==> config.mk <==
export PLATFORM = asap7
export DESIGN_NAME = bin_to_bcd_seq
export DESIGN_NICKNAME = d
export VERILOG_FILES = /design/src/rtl/bin_to_bcd_seq.sv
export SDC_FILE = /design/constraint.sdc
export NUM_CORES = 1
export LEC_CHECK = 0
export BUFFER_PORTS_ARGS = -buffer_cell BUFx3_ASAP7_75t_R
export CAP_MARGIN = 0
export CORE_ASPECT_RATIO = 0.7
export CORE_MARGIN = 2
export CORE_UTILIZATION = 50
export CORNER = WC
export CTS_CLUSTER_DIAMETER = 8
export CTS_CLUSTER_SIZE = 10
export DETAILED_ROUTE_END_ITERATION = 8
export MAX_ROUTING_LAYER = M5
export PLACE_DENSITY_LB_ADDON = 0.25
export SKIP_CTS_REPAIR_TIMING = 1
export SKIP_LAST_GASP = 1
export SYNTH_ARGS = -nofsm -noshare
export SYNTH_HDL_FRONTEND = slang
export SYNTH_SLANG_ARGS = --single-unit
==> constraint.sdc <==
# times in ps, capacitances in fF
create_clock -name clk_i -period 450 [get_ports clk_i]
set_clock_uncertainty 10 [all_clocks]
set_input_delay 22.5 -clock clk_i [delete_from_list [all_inputs] [get_ports clk_i]]
set_output_delay 22.5 -clock clk_i [all_outputs]
set_load 0.5 [all_outputs]
==> src/rtl/bin_to_bcd_seq.sv <==
// rtl/bin_to_bcd_seq.sv - sequential double-dabble binary-to-BCD converter with start/busy/done handshake
module bin_to_bcd_seq #(
  parameter int BIN_WIDTH = 14
) (
  input  logic                 clk_i,
  input  logic                 rst_i,
  input  logic [BIN_WIDTH-1:0] bin_i,
  input  logic                 start_i,
  output logic                 busy_o,
  output logic                 done_o,
  output logic                 overflow_o,
  output logic [3:0]           ones_o,
  output logic [3:0]           tens_o,
  output logic [3:0]           hundreds_o,
  output logic [3:0]           thousands_o
);

  typedef enum logic [1:0] {
    IDLE  = 2'd0,
    SHIFT = 2'd1,
    DONE  = 2'd2
  } state_t;

  state_t               state_q, state_d;
  logic [BIN_WIDTH-1:0] bin_q, bin_d;
  logic [15:0]          scratch_q, scratch_d;
  logic [4:0]           cnt_q, cnt_d;
  logic                 ovf_pend_q, ovf_pend_d;
  logic [15:0]          digits_q, digits_d;
  logic                 overflow_q, overflow_d;

  logic [15:0]          adj;
  logic [BIN_WIDTH+15:0] shifted;

  // Add-3 correction per nibble; a nibble <= 9 becomes <= 12, so no carry crosses nibbles.
  always_comb begin
    adj = scratch_q;
    for (int i = 0; i < 4; i++) begin
      if (scratch_q[4*i +: 4] >= 4'd5) begin
        adj[4*i +: 4] = scratch_q[4*i +: 4] + 4'd3;
      end
    end
    shifted = {adj, bin_q} << 1;
  end

  // Next-state logic: load on accepted start, shift one bit per cycle, publish digits on the last shift.
  always_comb begin
    state_d    = state_q;
    bin_d      = bin_q;
    scratch_d  = scratch_q;
    cnt_d      = cnt_q;
    ovf_pend_d = ovf_pend_q;
    digits_d   = digits_q;
    overflow_d = overflow_q;
    case (state_q)
      IDLE: begin
        if (start_i) begin
          bin_d      = bin_i;
          scratch_d  = 16'd0;
          cnt_d      = 5'(BIN_WIDTH);
          ovf_pend_d = (32'(bin_i) > 32'd9999);
          state_d    = SHIFT;
        end
      end
      SHIFT: begin
        scratch_d = shifted[BIN_WIDTH+15:BIN_WIDTH];
        bin_d     = shifted[BIN_WIDTH-1:0];
        cnt_d     = cnt_q - 5'd1;
        if (cnt_q == 5'd1) begin
          // Digits update atomically so they are valid during the DONE cycle.
          digits_d   = ovf_pend_q ? 16'h9999 : shifted[BIN_WIDTH+15:BIN_WIDTH];
          overflow_d = ovf_pend_q;
          state_d    = DONE;
        end
      end
      DONE: begin
        state_d = IDLE;
      end
      default: begin
        state_d = IDLE;
      end
    endcase
  end

  // State and datapath registers with synchronous reset.
  always_ff @(posedge clk_i) begin
    if (rst_i) begin
      state_q    <= IDLE;
      bin_q      <= '0;
      scratch_q  <= 16'd0;
      cnt_q      <= 5'd0;
      ovf_pend_q <= 1'b0;
      digits_q   <= 16'd0;
      overflow_q <= 1'b0;
    end else begin
      state_q    <= state_d;
      bin_q      <= bin_d;
      scratch_q  <= scratch_d;
      cnt_q      <= cnt_d;
      ovf_pend_q <= ovf_pend_d;
      digits_q   <= digits_d;
      overflow_q <= overflow_d;
    end
  end

  assign busy_o      = (state_q != IDLE);
  assign done_o      = (state_q == DONE);
  assign overflow_o  = overflow_q;
  assign thousands_o = digits_q[15:12];
  assign hundreds_o  = digits_q[11:8];
  assign tens_o      = digits_q[7:4];
  assign ones_o      = digits_q[3:0];

endmodule

==> impl_results.md, run 1 <==
- Period Utilization, post-route: 87.62%
- Core Box Area: 82.87 um2
- Vias per cell: 7.147
- Buffers on Ports: 35
- Ratio of cells with drive above 1 in the final layout: 32.96%
- FF+latch count, synth: 55
- Design Area, Final: 46.48 um2
- Area Growth Syn to Fin: 8.916%
- Width of the die: 15.04 um
- Min-Delay Path Class: input port to flop
- Register area share after synthesis: 37.58%
- Total Die Area: 176.4 um2
- Root Driver: BUFx4
- CP required: 524 ps
- Synth unique cells: 30
- Gr usage total: 7.497%
- Cell count after synthesis: 338
- Final Max Tran Viols: 0
- Wire length per cell: 2.027 um
- Hold Violations, Final: 0
- Synthesized area per cell: 0.1263 um2
- Worst-Skew Late Latency: 86 ps
- Vias: 2959
- VDD IR-drop max: 0.002670 V
- Post-Syn Nets: 355
- First-pass GRT wire length: 1.322 mm
- DRC: 0
- Finished Layout Cells: 414
- Post-Syn Area: 42.68 um2
- CTS sink count: 55
- Worst setup EP type: flop
- Slew HR: 30.87%
- Tmin final: 394.3 ps
- Most used routing layer in global routing: M2
- Maximum clock insertion buffer count: 2
- End-of-flow core utilization: 56.09%
- Slew at the pin closest to its max-slew limit: 221.2 ps
- Highest clock rate: 2.536 GHz
- CTS tree: done
- Num rows: 28
- HPWL after DPL: 585.4 um
- TritonCTS Buffers: 5
- GR Util M3: 9.774%
- Placed Instances: 402
- Outcome: completed
- Arrival @ worst endpoint: 468 ps
- Reg2Reg Setup Slack: 56 ps
- Diode count: 0
- Vias in the first global route: 2621
- Num ports: 36
- Placed Area: 45.29 um2
- H-Tree Depth: 2
- WL final: 839 um
- CP Launch Type: flop
- Router iterations before antenna repair: 3
- Synth warn: 1
- Number of setup violations in the final report: 0
- Lkg Pwr: 608.1 nW
- M4 usage: 1.771%
- Remaining Overflow, GRT: 0
- Seq. cell area: 16.04 um2
- MaxCap Viol Count: 0
- Largest net degree at the start of global routing: 25
- Fillers: 433
- ANT nets after route: 0
- PwrDens: 4709 mW/mm2
- DR iter-0 viols: 98
- GPL Wtd Cong: 0.5974
- Starting Density: 51.50%
- Setup_tns: 0 ps
- Fin nets: 375
- Die Height: 11.73 um
- Worst-path clk slew: 45 ps
- Crit-path max FO: 12
- Multi-input combinational cell area: 21.64 um2
- M2 Usage GRT: 14.63%
- RSZ-0062 raised after global routing: no
- WS Path Type: flop to flop
[path summary, 6_finish.rpt]
check,start,end,cells past startpoint
worst max-delay path,cnt_q[1]$_SDFFE_PP0P_,digits_q[4]$_SDFFE_PP0P_,4
worst min-delay path,bin_i[2],bin_q[2]$_SDFFE_PP0P_,5
worst max register to register,cnt_q[1]$_SDFFE_PP0P_,digits_q[4]$_SDFFE_PP0P_,4
worst min register to register,digits_q[0]$_SDFFE_PP0P_,digits_q[0]$_SDFFE_PP0P_,1
[synthesized netlist by cell type]
master / instances / area, um2
OAI21x1: 2 / 0.2333
INVx1: 46 / 2.012
INVx2: 2 / 0.1166
AO31x2: 4 / 0.9331
DFFHQNx1: 55 / 16.04
AND3x1: 22 / 1.925
AO22x1: 2 / 0.2624
OA21x2: 10 / 1.021
XNOR2x2: 3 / 0.4811
OA22x2: 1 / 0.1458
NAND2x1: 16 / 1.400
BUFx6f: 2 / 0.2916
AO32x1: 6 / 0.6998
BUFx2: 33 / 2.406
OR3x1: 7 / 0.6124
AND4x1: 3 / 0.3062
AND2x2: 13 / 1.137
AOI211x1: 1 / 0.1750
NAND2x2: 1 / 0.1458
OAI22x1: 3 / 0.4374
NOR2x1: 8 / 0.6998
AOI221x1: 14 / 2.858
AND5x1: 1 / 0.1166
AOI21x1: 8 / 0.9331
BUFx3: 2 / 0.1750
OA211x2: 19 / 2.216
NOR3x1: 1 / 0.1604
AO21x1: 38 / 3.324
OR2x2: 8 / 0.6998
OR4x1: 7 / 0.7144
[critical path, stage by stage, from the launching register on]
cell and delay (ps):
DFFHQNx1 118, INVx1 31, OR4x1 105, OR4x1 71, OA211x2 55
[power breakdown]
group	total (mW)	internal, mW	switching [mW]
clock	0.0607	0.0263	0.0344
sequential	0.124	0.120	0.00425
combinational	0.0342	0.0153	0.0185
[cells by family after synthesis]
| logic type | share of synthesized area (%) |
|---|---|
| xor+xnor | 1.127 |
| compound gates | 31.02 |
| buf+inv | 11.72 |
| flops | 37.58 |
| simple gates | 18.55 |
[stage by stage]
step | hold slack [ps] | worst slack (ps) | power, mW
finish | 6.948 | 55.70 | 0.2189
global route | 7.001 | 41.20 | 0.2256
CTS | -28.65 | 60.22 | 0.2191
detailed placement | 69.70 | 66.41 | 0.1623
global placement | 69.38 | 71.37 | 0.1623
floorplan | 42.67 | 61.56 | 0.1567
[cell usage in the layout, fill, tap and decap left out, types with 2 or more instances in the layout]
cell / instances
DFFHQNx1: 55
INVx1: 46
AO21x1: 38
BUFx3: 36
AND3x1: 22
OA211x2: 19
NAND2x1: 16
AOI221x1: 14
AND2x2: 13
BUFx2: 13
OA21x2: 10
NOR2x1: 8
AOI21x1: 8
OR2x2: 8
OR4x1: 7
OR3x1: 7
AO32x1: 6
BUFx4: 5
AO31x2: 4
AND4x1: 3
XNOR2x2: 3
OAI22x1: 3
INVx2: 2
OAI21x1: 2
AO22x1: 2
[flip-flops by register name, summed over array words and instances, names as in the netlist]
signal / cells
digits_q: 16
bin_q: 14
overflow_o: 1
ovf_pend_q: 1
cnt_q: 5
scratch_q: 16
state_q: 2
[per-layer routing]
layer / wire length (um) / up-vias
M1: - / 1198
M2: 379 / 1553
M3: 345 / 166
M4: 71 / 42
M5: 43 / 0
M6: 0 / 0
M7: 0 / -
[final cells by class]
class | count | share of cell area, %
clock buffers | 7 | 1.788
inverters | 48 | 4.580
multi-input cells | 198 | 46.55
flip-flops and latches | 55 | 34.50
well taps | 56 | 3.513
repair buffers | 50 | 9.065
Power figures use the tool's default switching activity.
==> run 2: changes to the inputs <==
Settings changed: CELL_PAD_IN_SITES_DETAIL_PLACEMENT from default to 1, CELL_PAD_IN_SITES_GLOBAL_PLACEMENT from default to 1, CORE_UTILIZATION 50 to 46.
==> run 2 against run 1 <==
Net effect:
- global-route usage up 0.17 points
- critical path depth unchanged
- wire length is 9.5% higher
- sequential share of layout area is 0.14 points lower
- sequential power barely moved
- first-iteration DRC count decreased by 7.1%
- final cell count rose by 1.2%
- via count grew 5.2%
- fmax fell by 1.4%
- clock power about the same
- critical path type unchanged
==> impl_results.md, run 2 (synthesized netlist as in run 1, its figures left out) <==
- Period Utilization, post-route: 88.89%
- Starting Density: 47.61%
- Power, Total: 0.2198 mW
- Root Driver: BUFx4
- Die Height: 12.06 um
- Buffers on Ports: 35
- Most frequent cells in the layout: DFFHQNx1, INVx1, AO21x1, BUFx3, AND3x1
- Most common cell after layout, fill and taps aside: DFFHQNx1
- Total Die Area: 187.0 um2
- DRC: 0
- Largest net degree at the start of global routing: 25
- Arrival @ worst endpoint: 473 ps
- PwrDens: 4711 mW/mm2
- DR iter-0 viols: 91
- TritonCTS Buffers: 5
- GPL Wtd Cong: 0.5991
- CP Launch Type: flop
- Remaining Overflow, GRT: 0
- Maximum clock insertion buffer count: 2
- Number of setup violations in the final report: 0
- Tmin final: 400.0 ps
- Gr usage total: 7.672%
- Width of the die: 15.51 um
- Crit Reg-Reg Startpoint: cnt_q[1]$_SDFFE_PP0P_
- Area Growth Syn to Fin: 9.360%
- Wire length per cell: 2.193 um
- Core Box Area: 89.64 um2
- Hold path start: start_i
- First-pass GRT wire length: 1.445 mm
- Reg2reg end: digits_q[12]$_SDFFE_PP0P_
- MaxCap Viol Count: 0
- Worst Hold Path Cells: 3
- End-of-flow core utilization: 52.07%
- Worst setup EP type: flop
- WS Path Type: flop to flop
- Fin nets: 377
- Reg2Reg Setup Slack: 50 ps
- Fillers: 623
- Final Max Tran Viols: 0
- Vias in the first global route: 2899
- Diode count: 0
- Vias: 3114
- Vias per cell: 7.432
- Setup_tns: 0 ps
- H-Tree Depth: 2
- CP required: 523 ps
- Num rows: 29
- VDD IR-drop max: 0.001470 V
- HPWL after DPL: 697 um
- Biggest regs: digits_q: 16 flops, scratch_q: 16 flops, bin_q: 14 flops
- Router iterations before antenna repair: 4
- Worst-path clk slew: 45 ps
- Num ports: 36
- Outcome: completed
- CTS tree: done
- Slew HR: 35.70%
- WL final: 919 um
- Lkg Pwr: 608.5 nW
- Min-Delay Path Class: input port to flop
- ANT nets after route: 0
- RSZ-0062 raised after global routing: no
- Worst-Skew Late Latency: 86 ps
- Worst r2r path cells: 4
- Highest clock rate: 2.500 GHz
- Ratio of cells with drive above 1 in the final layout: 33.52%
- Crit-path max FO: 12
- CTS sink count: 55
- Hold Violations, Final: 0
- Slew at the pin closest to its max-slew limit: 205.8 ps
- Hold Path End: cnt_q[2]$_SDFFE_PP0P_
[run 2: cell types whose count changed in the layout (fill, tap and decap cells not counted)]
cell / before / now
BUFx5: 1 / 0
BUFx2: 13 / 18
BUFx4f: 1 / 0
[run 2: cell type report]
type / instances / area, um2 / share of cell area (%)
clock buffer: 8 / 0.8602 / 1.843
sequential: 55 / 16.04 / 34.36
tap: 58 / 1.691 / 3.624
timing repair buffer: 52 / 4.316 / 9.247
inverter: 48 / 2.129 / 4.561
multi-input combinational: 198 / 21.64 / 46.36
[run 2: power breakdown]
group	internal [mW]	leakage [nW]	switching [mW]
logic	0.0155	449	0.0195
registers	0.120	145	0.00408
clock network	0.0265	14.4	0.0342
total	0.161	609	0.0578
[run 2: layer usage]
| layer | vias to the layer above | routed length [um] | part of all wire (%) | global-route usage, % |
|---|---|---|---|---|
| M1 | 1203 | - | - | - |
| M2 | 1712 | 401 | 44 | 14.42 |
| M3 | 164 | 406 | 44 | 10.55 |
| M4 | 35 | 71 | 7.7 | 1.792 |
| M5 | 0 | 40 | 4.4 | 1.950 |
| M6 | 0 | 0 | 0 | - |
| M7 | - | 0 | 0 | - |
[run 2: how the worst max path moves through the flow]
stage	start	endpoint	slack, ps	cells past startpoint
after floorplan	cnt_q[2]$_SDFFE_PP0P_	digits_q[12]$_SDFFE_PP0P_	62	6
after global placement	cnt_q[1]$_SDFFE_PP0P_	digits_q[8]$_SDFFE_PP0P_	70	4
after detailed placement	cnt_q[1]$_SDFFE_PP0P_	digits_q[12]$_SDFFE_PP0P_	62	4
after CTS	cnt_q[1]$_SDFFE_PP0P_	digits_q[12]$_SDFFE_PP0P_	56	4
after global routing	cnt_q[1]$_SDFFE_PP0P_	digits_q[12]$_SDFFE_PP0P_	44	4
final	cnt_q[1]$_SDFFE_PP0P_	digits_q[12]$_SDFFE_PP0P_	50	4
[run 2: through the flow]
step | worst slack (ps) | area [um2] | instances | hold slack, ps
3_3_place_gp | 69.95 | 45.45 | 406 | 68.66
5_1_grt | 43.60 | 46.67 | 419 | 9.384
6_report | 49.99 | 46.67 | 419 | 4.325
4_1_cts | 56.12 | 46.31 | 414 | -28.70
3_5_place_dp | 62.03 | 45.45 | 406 | 69.93
2_1_floorplan | 61.56 | 42.68 | 338 | 42.67
[run 2: worst max-delay path, cell delays in order, from the launching register on]
cell and delay, ps:
DFFHQNx1 119, INVx1 31, OR4x1 110, OR4x1 72, OA211x2 55
==> run 3: changes to the inputs <==
Settings changed: BUFFER_PORTS_ARGS -buffer_cell BUFx3_ASAP7_75t_R to -buffer_cell BUFx4_ASAP7_75t_R, CORE_MARGIN 2 to 3, SLEW_MARGIN from default to 20.
==> run 3 against run 2 <==
Net effect:
- sequential share of layout area shrank 0.16 points
- total power rose by 0.17%
- die area increased by 32%
- largest power group unchanged
- largest cell class unchanged
- clock power rose by 0.8%
- critical path depth is the same
- via count is 2.2% lower
==> impl_results.md, run 3 (synthesized netlist as in run 1, its figures left out) <==
- DR iter-0 viols: 57
- Num rows: 28
- PwrDens: 4696 mW/mm2
- Lkg Pwr: 624.3 nW
- Outcome: completed
- M3 wire len: 436 um
- Worst setup EP type: flop
- Wire length per cell: 2.283 um
- Slew at the pin closest to its max-slew limit: 139.6 ps
- Remaining Overflow, GRT: 0
- Setup_tns: 0 ps
- TritonCTS Buffers: 5
- DRC: 0
- VDD IR-drop max: 0.001294 V
- Vias: 3044
- M4 wire len: 66 um
- Most frequent cells in the layout: DFFHQNx1, INVx1, BUFx4, AO21x1, AND3x1
- ANT nets after route: 0
- CTS sink count: 55
- Power, Total: 0.2202 mW
- Hold path start: bin_i[12]
- Area Growth Syn to Fin: 9.873%
- Number of setup violations in the final report: 0
- CP Buf/Inv Count: 1
- Gr usage total: 6.097%
- Final Max Tran Viols: 0
- Min-Delay Path Class: input port to flop
- Period Utilization, post-route: 88.35%
- WL final: 943 um
- CP required: 524 ps
- Fillers: 596
- First-pass GRT wire length: 1.472 mm
- Num ports: 36
- RSZ-0062 raised after global routing: no
- CP Launch Type: flop
- Width of the die: 17.51 um
- Tmin final: 397.6 ps
- Most common cell after layout, fill and taps aside: DFFHQNx1
- MaxCap Viol Count: 0
- Root Driver: BUFx4
- GPL Wtd Cong: 0.5931
- Diode count: 0
- WHS: 2.735 ps
- Peak per-stage delay on the critical path: 119 ps
- Arrival @ worst endpoint: 472 ps
- HPWL after DPL: 714.4 um
- Biggest regs: digits_q: 16 flops, scratch_q: 16 flops, bin_q: 14 flops
- CTS tree: done
- Total Die Area: 246.2 um2
- M4 usage: 1.593%
- Crit Reg-Reg Startpoint: cnt_q[1]$_SDFFE_PP0P_
- Worst-path clk slew: 44 ps
- Most Frequent Cell on Critical Path: OR4x1
- Worst-Skew Late Latency: 86 ps
- Starting Density: 49.31%
- Delay-heaviest family, CP: simple AND/OR/NAND/NOR gates
- WL M2: 402 um
- GR Util M3: 8.522%
- H-Tree Depth: 2
- Vias per cell: 7.370
- Core Box Area: 86.55 um2
- CP startpoint: cnt_q[1]$_SDFFE_PP0P_
- M2 Usage GRT: 11.19%
- WS Path Type: flop to flop
- Vias in the first global route: 2795
- Crit-path max FO: 12
- Ratio of cells with drive above 1 in the final layout: 32.77%
- Largest net degree at the start of global routing: 26
- Hold Violations, Final: 0
- Die Height: 14.06 um
- Crit-path slowest cell: DFFHQNx1
- Router iterations before antenna repair: 4
- Most used routing layer in global routing: M2
- Buffers on Ports: 35
- Highest clock rate: 2.515 GHz
- Slew HR: 56.39%
- Maximum clock insertion buffer count: 2
- Fin nets: 373
- Crit-path cells: INVx1 > OR4x1 > OR4x1 > OA211x2
==> run 3: final cells by class <==
class | count | area [um2] | area share (%)
inverter | 48 | 2.129 | 4.540
sequential | 55 | 16.04 | 34.20
tap | 56 | 1.633 | 3.483
multi-input combinational | 198 | 21.64 | 46.14
clock buffer | 8 | 0.8602 | 1.835
timing repair buffer | 48 | 4.593 | 9.795
==> run 3: path summary, 6_finish.rpt <==
kind	depth (start not counted)	slack, ps	endpoint
setup / recovery	4	52	digits_q[4]$_SDFFE_PP0P_
setup reg to reg	4	52	digits_q[4]$_SDFFE_PP0P_
hold reg to reg	1	78	digits_q[0]$_SDFFE_PP0P_
hold / removal	3	3	ovf_pend_q$_SDFFE_PP0P_
==> run 3: tightest hold or removal path, delay by kind of cell <==
kind | cells | cell delay, ps
buffers and inverters | 1 | 28
AOI/OAI and AO/OA | 1 | 25
and+or+nand+nor | 1 | 21
==> run 3: through the flow <==
stage | instances | cell area, um2 | utilization [%] | worst slack [ps]
6_report | 413 | 46.89 | 54.18 | 52.44
4_1_cts | 410 | 46.67 | 53.93 | 49.75
2_1_floorplan | 338 | 42.68 | - | 61.56
5_1_grt | 413 | 46.89 | 54.18 | 31.43
3_5_place_dp | 402 | 45.81 | 52.93 | 58.90
3_3_place_gp | 402 | 45.81 | 52.93 | 71.15
==> run 3: routing by layer <==
layer / share of wire [%] / vias to the layer above
M6: 0 / 0
M4: 7.0 / 42
M5: 4.0 / 0
M3: 46 / 144
M1: - / 1195
M2: 43 / 1663
M7: 0 / -
==> run 3: power by group <==
group          internal (mW)  leakage [nW]  switching [mW]  total [mW]
clock                 0.0265          14.4          0.0347      0.0612
sequential             0.120           145         0.00409       0.124
combinational         0.0157           465          0.0191      0.0353
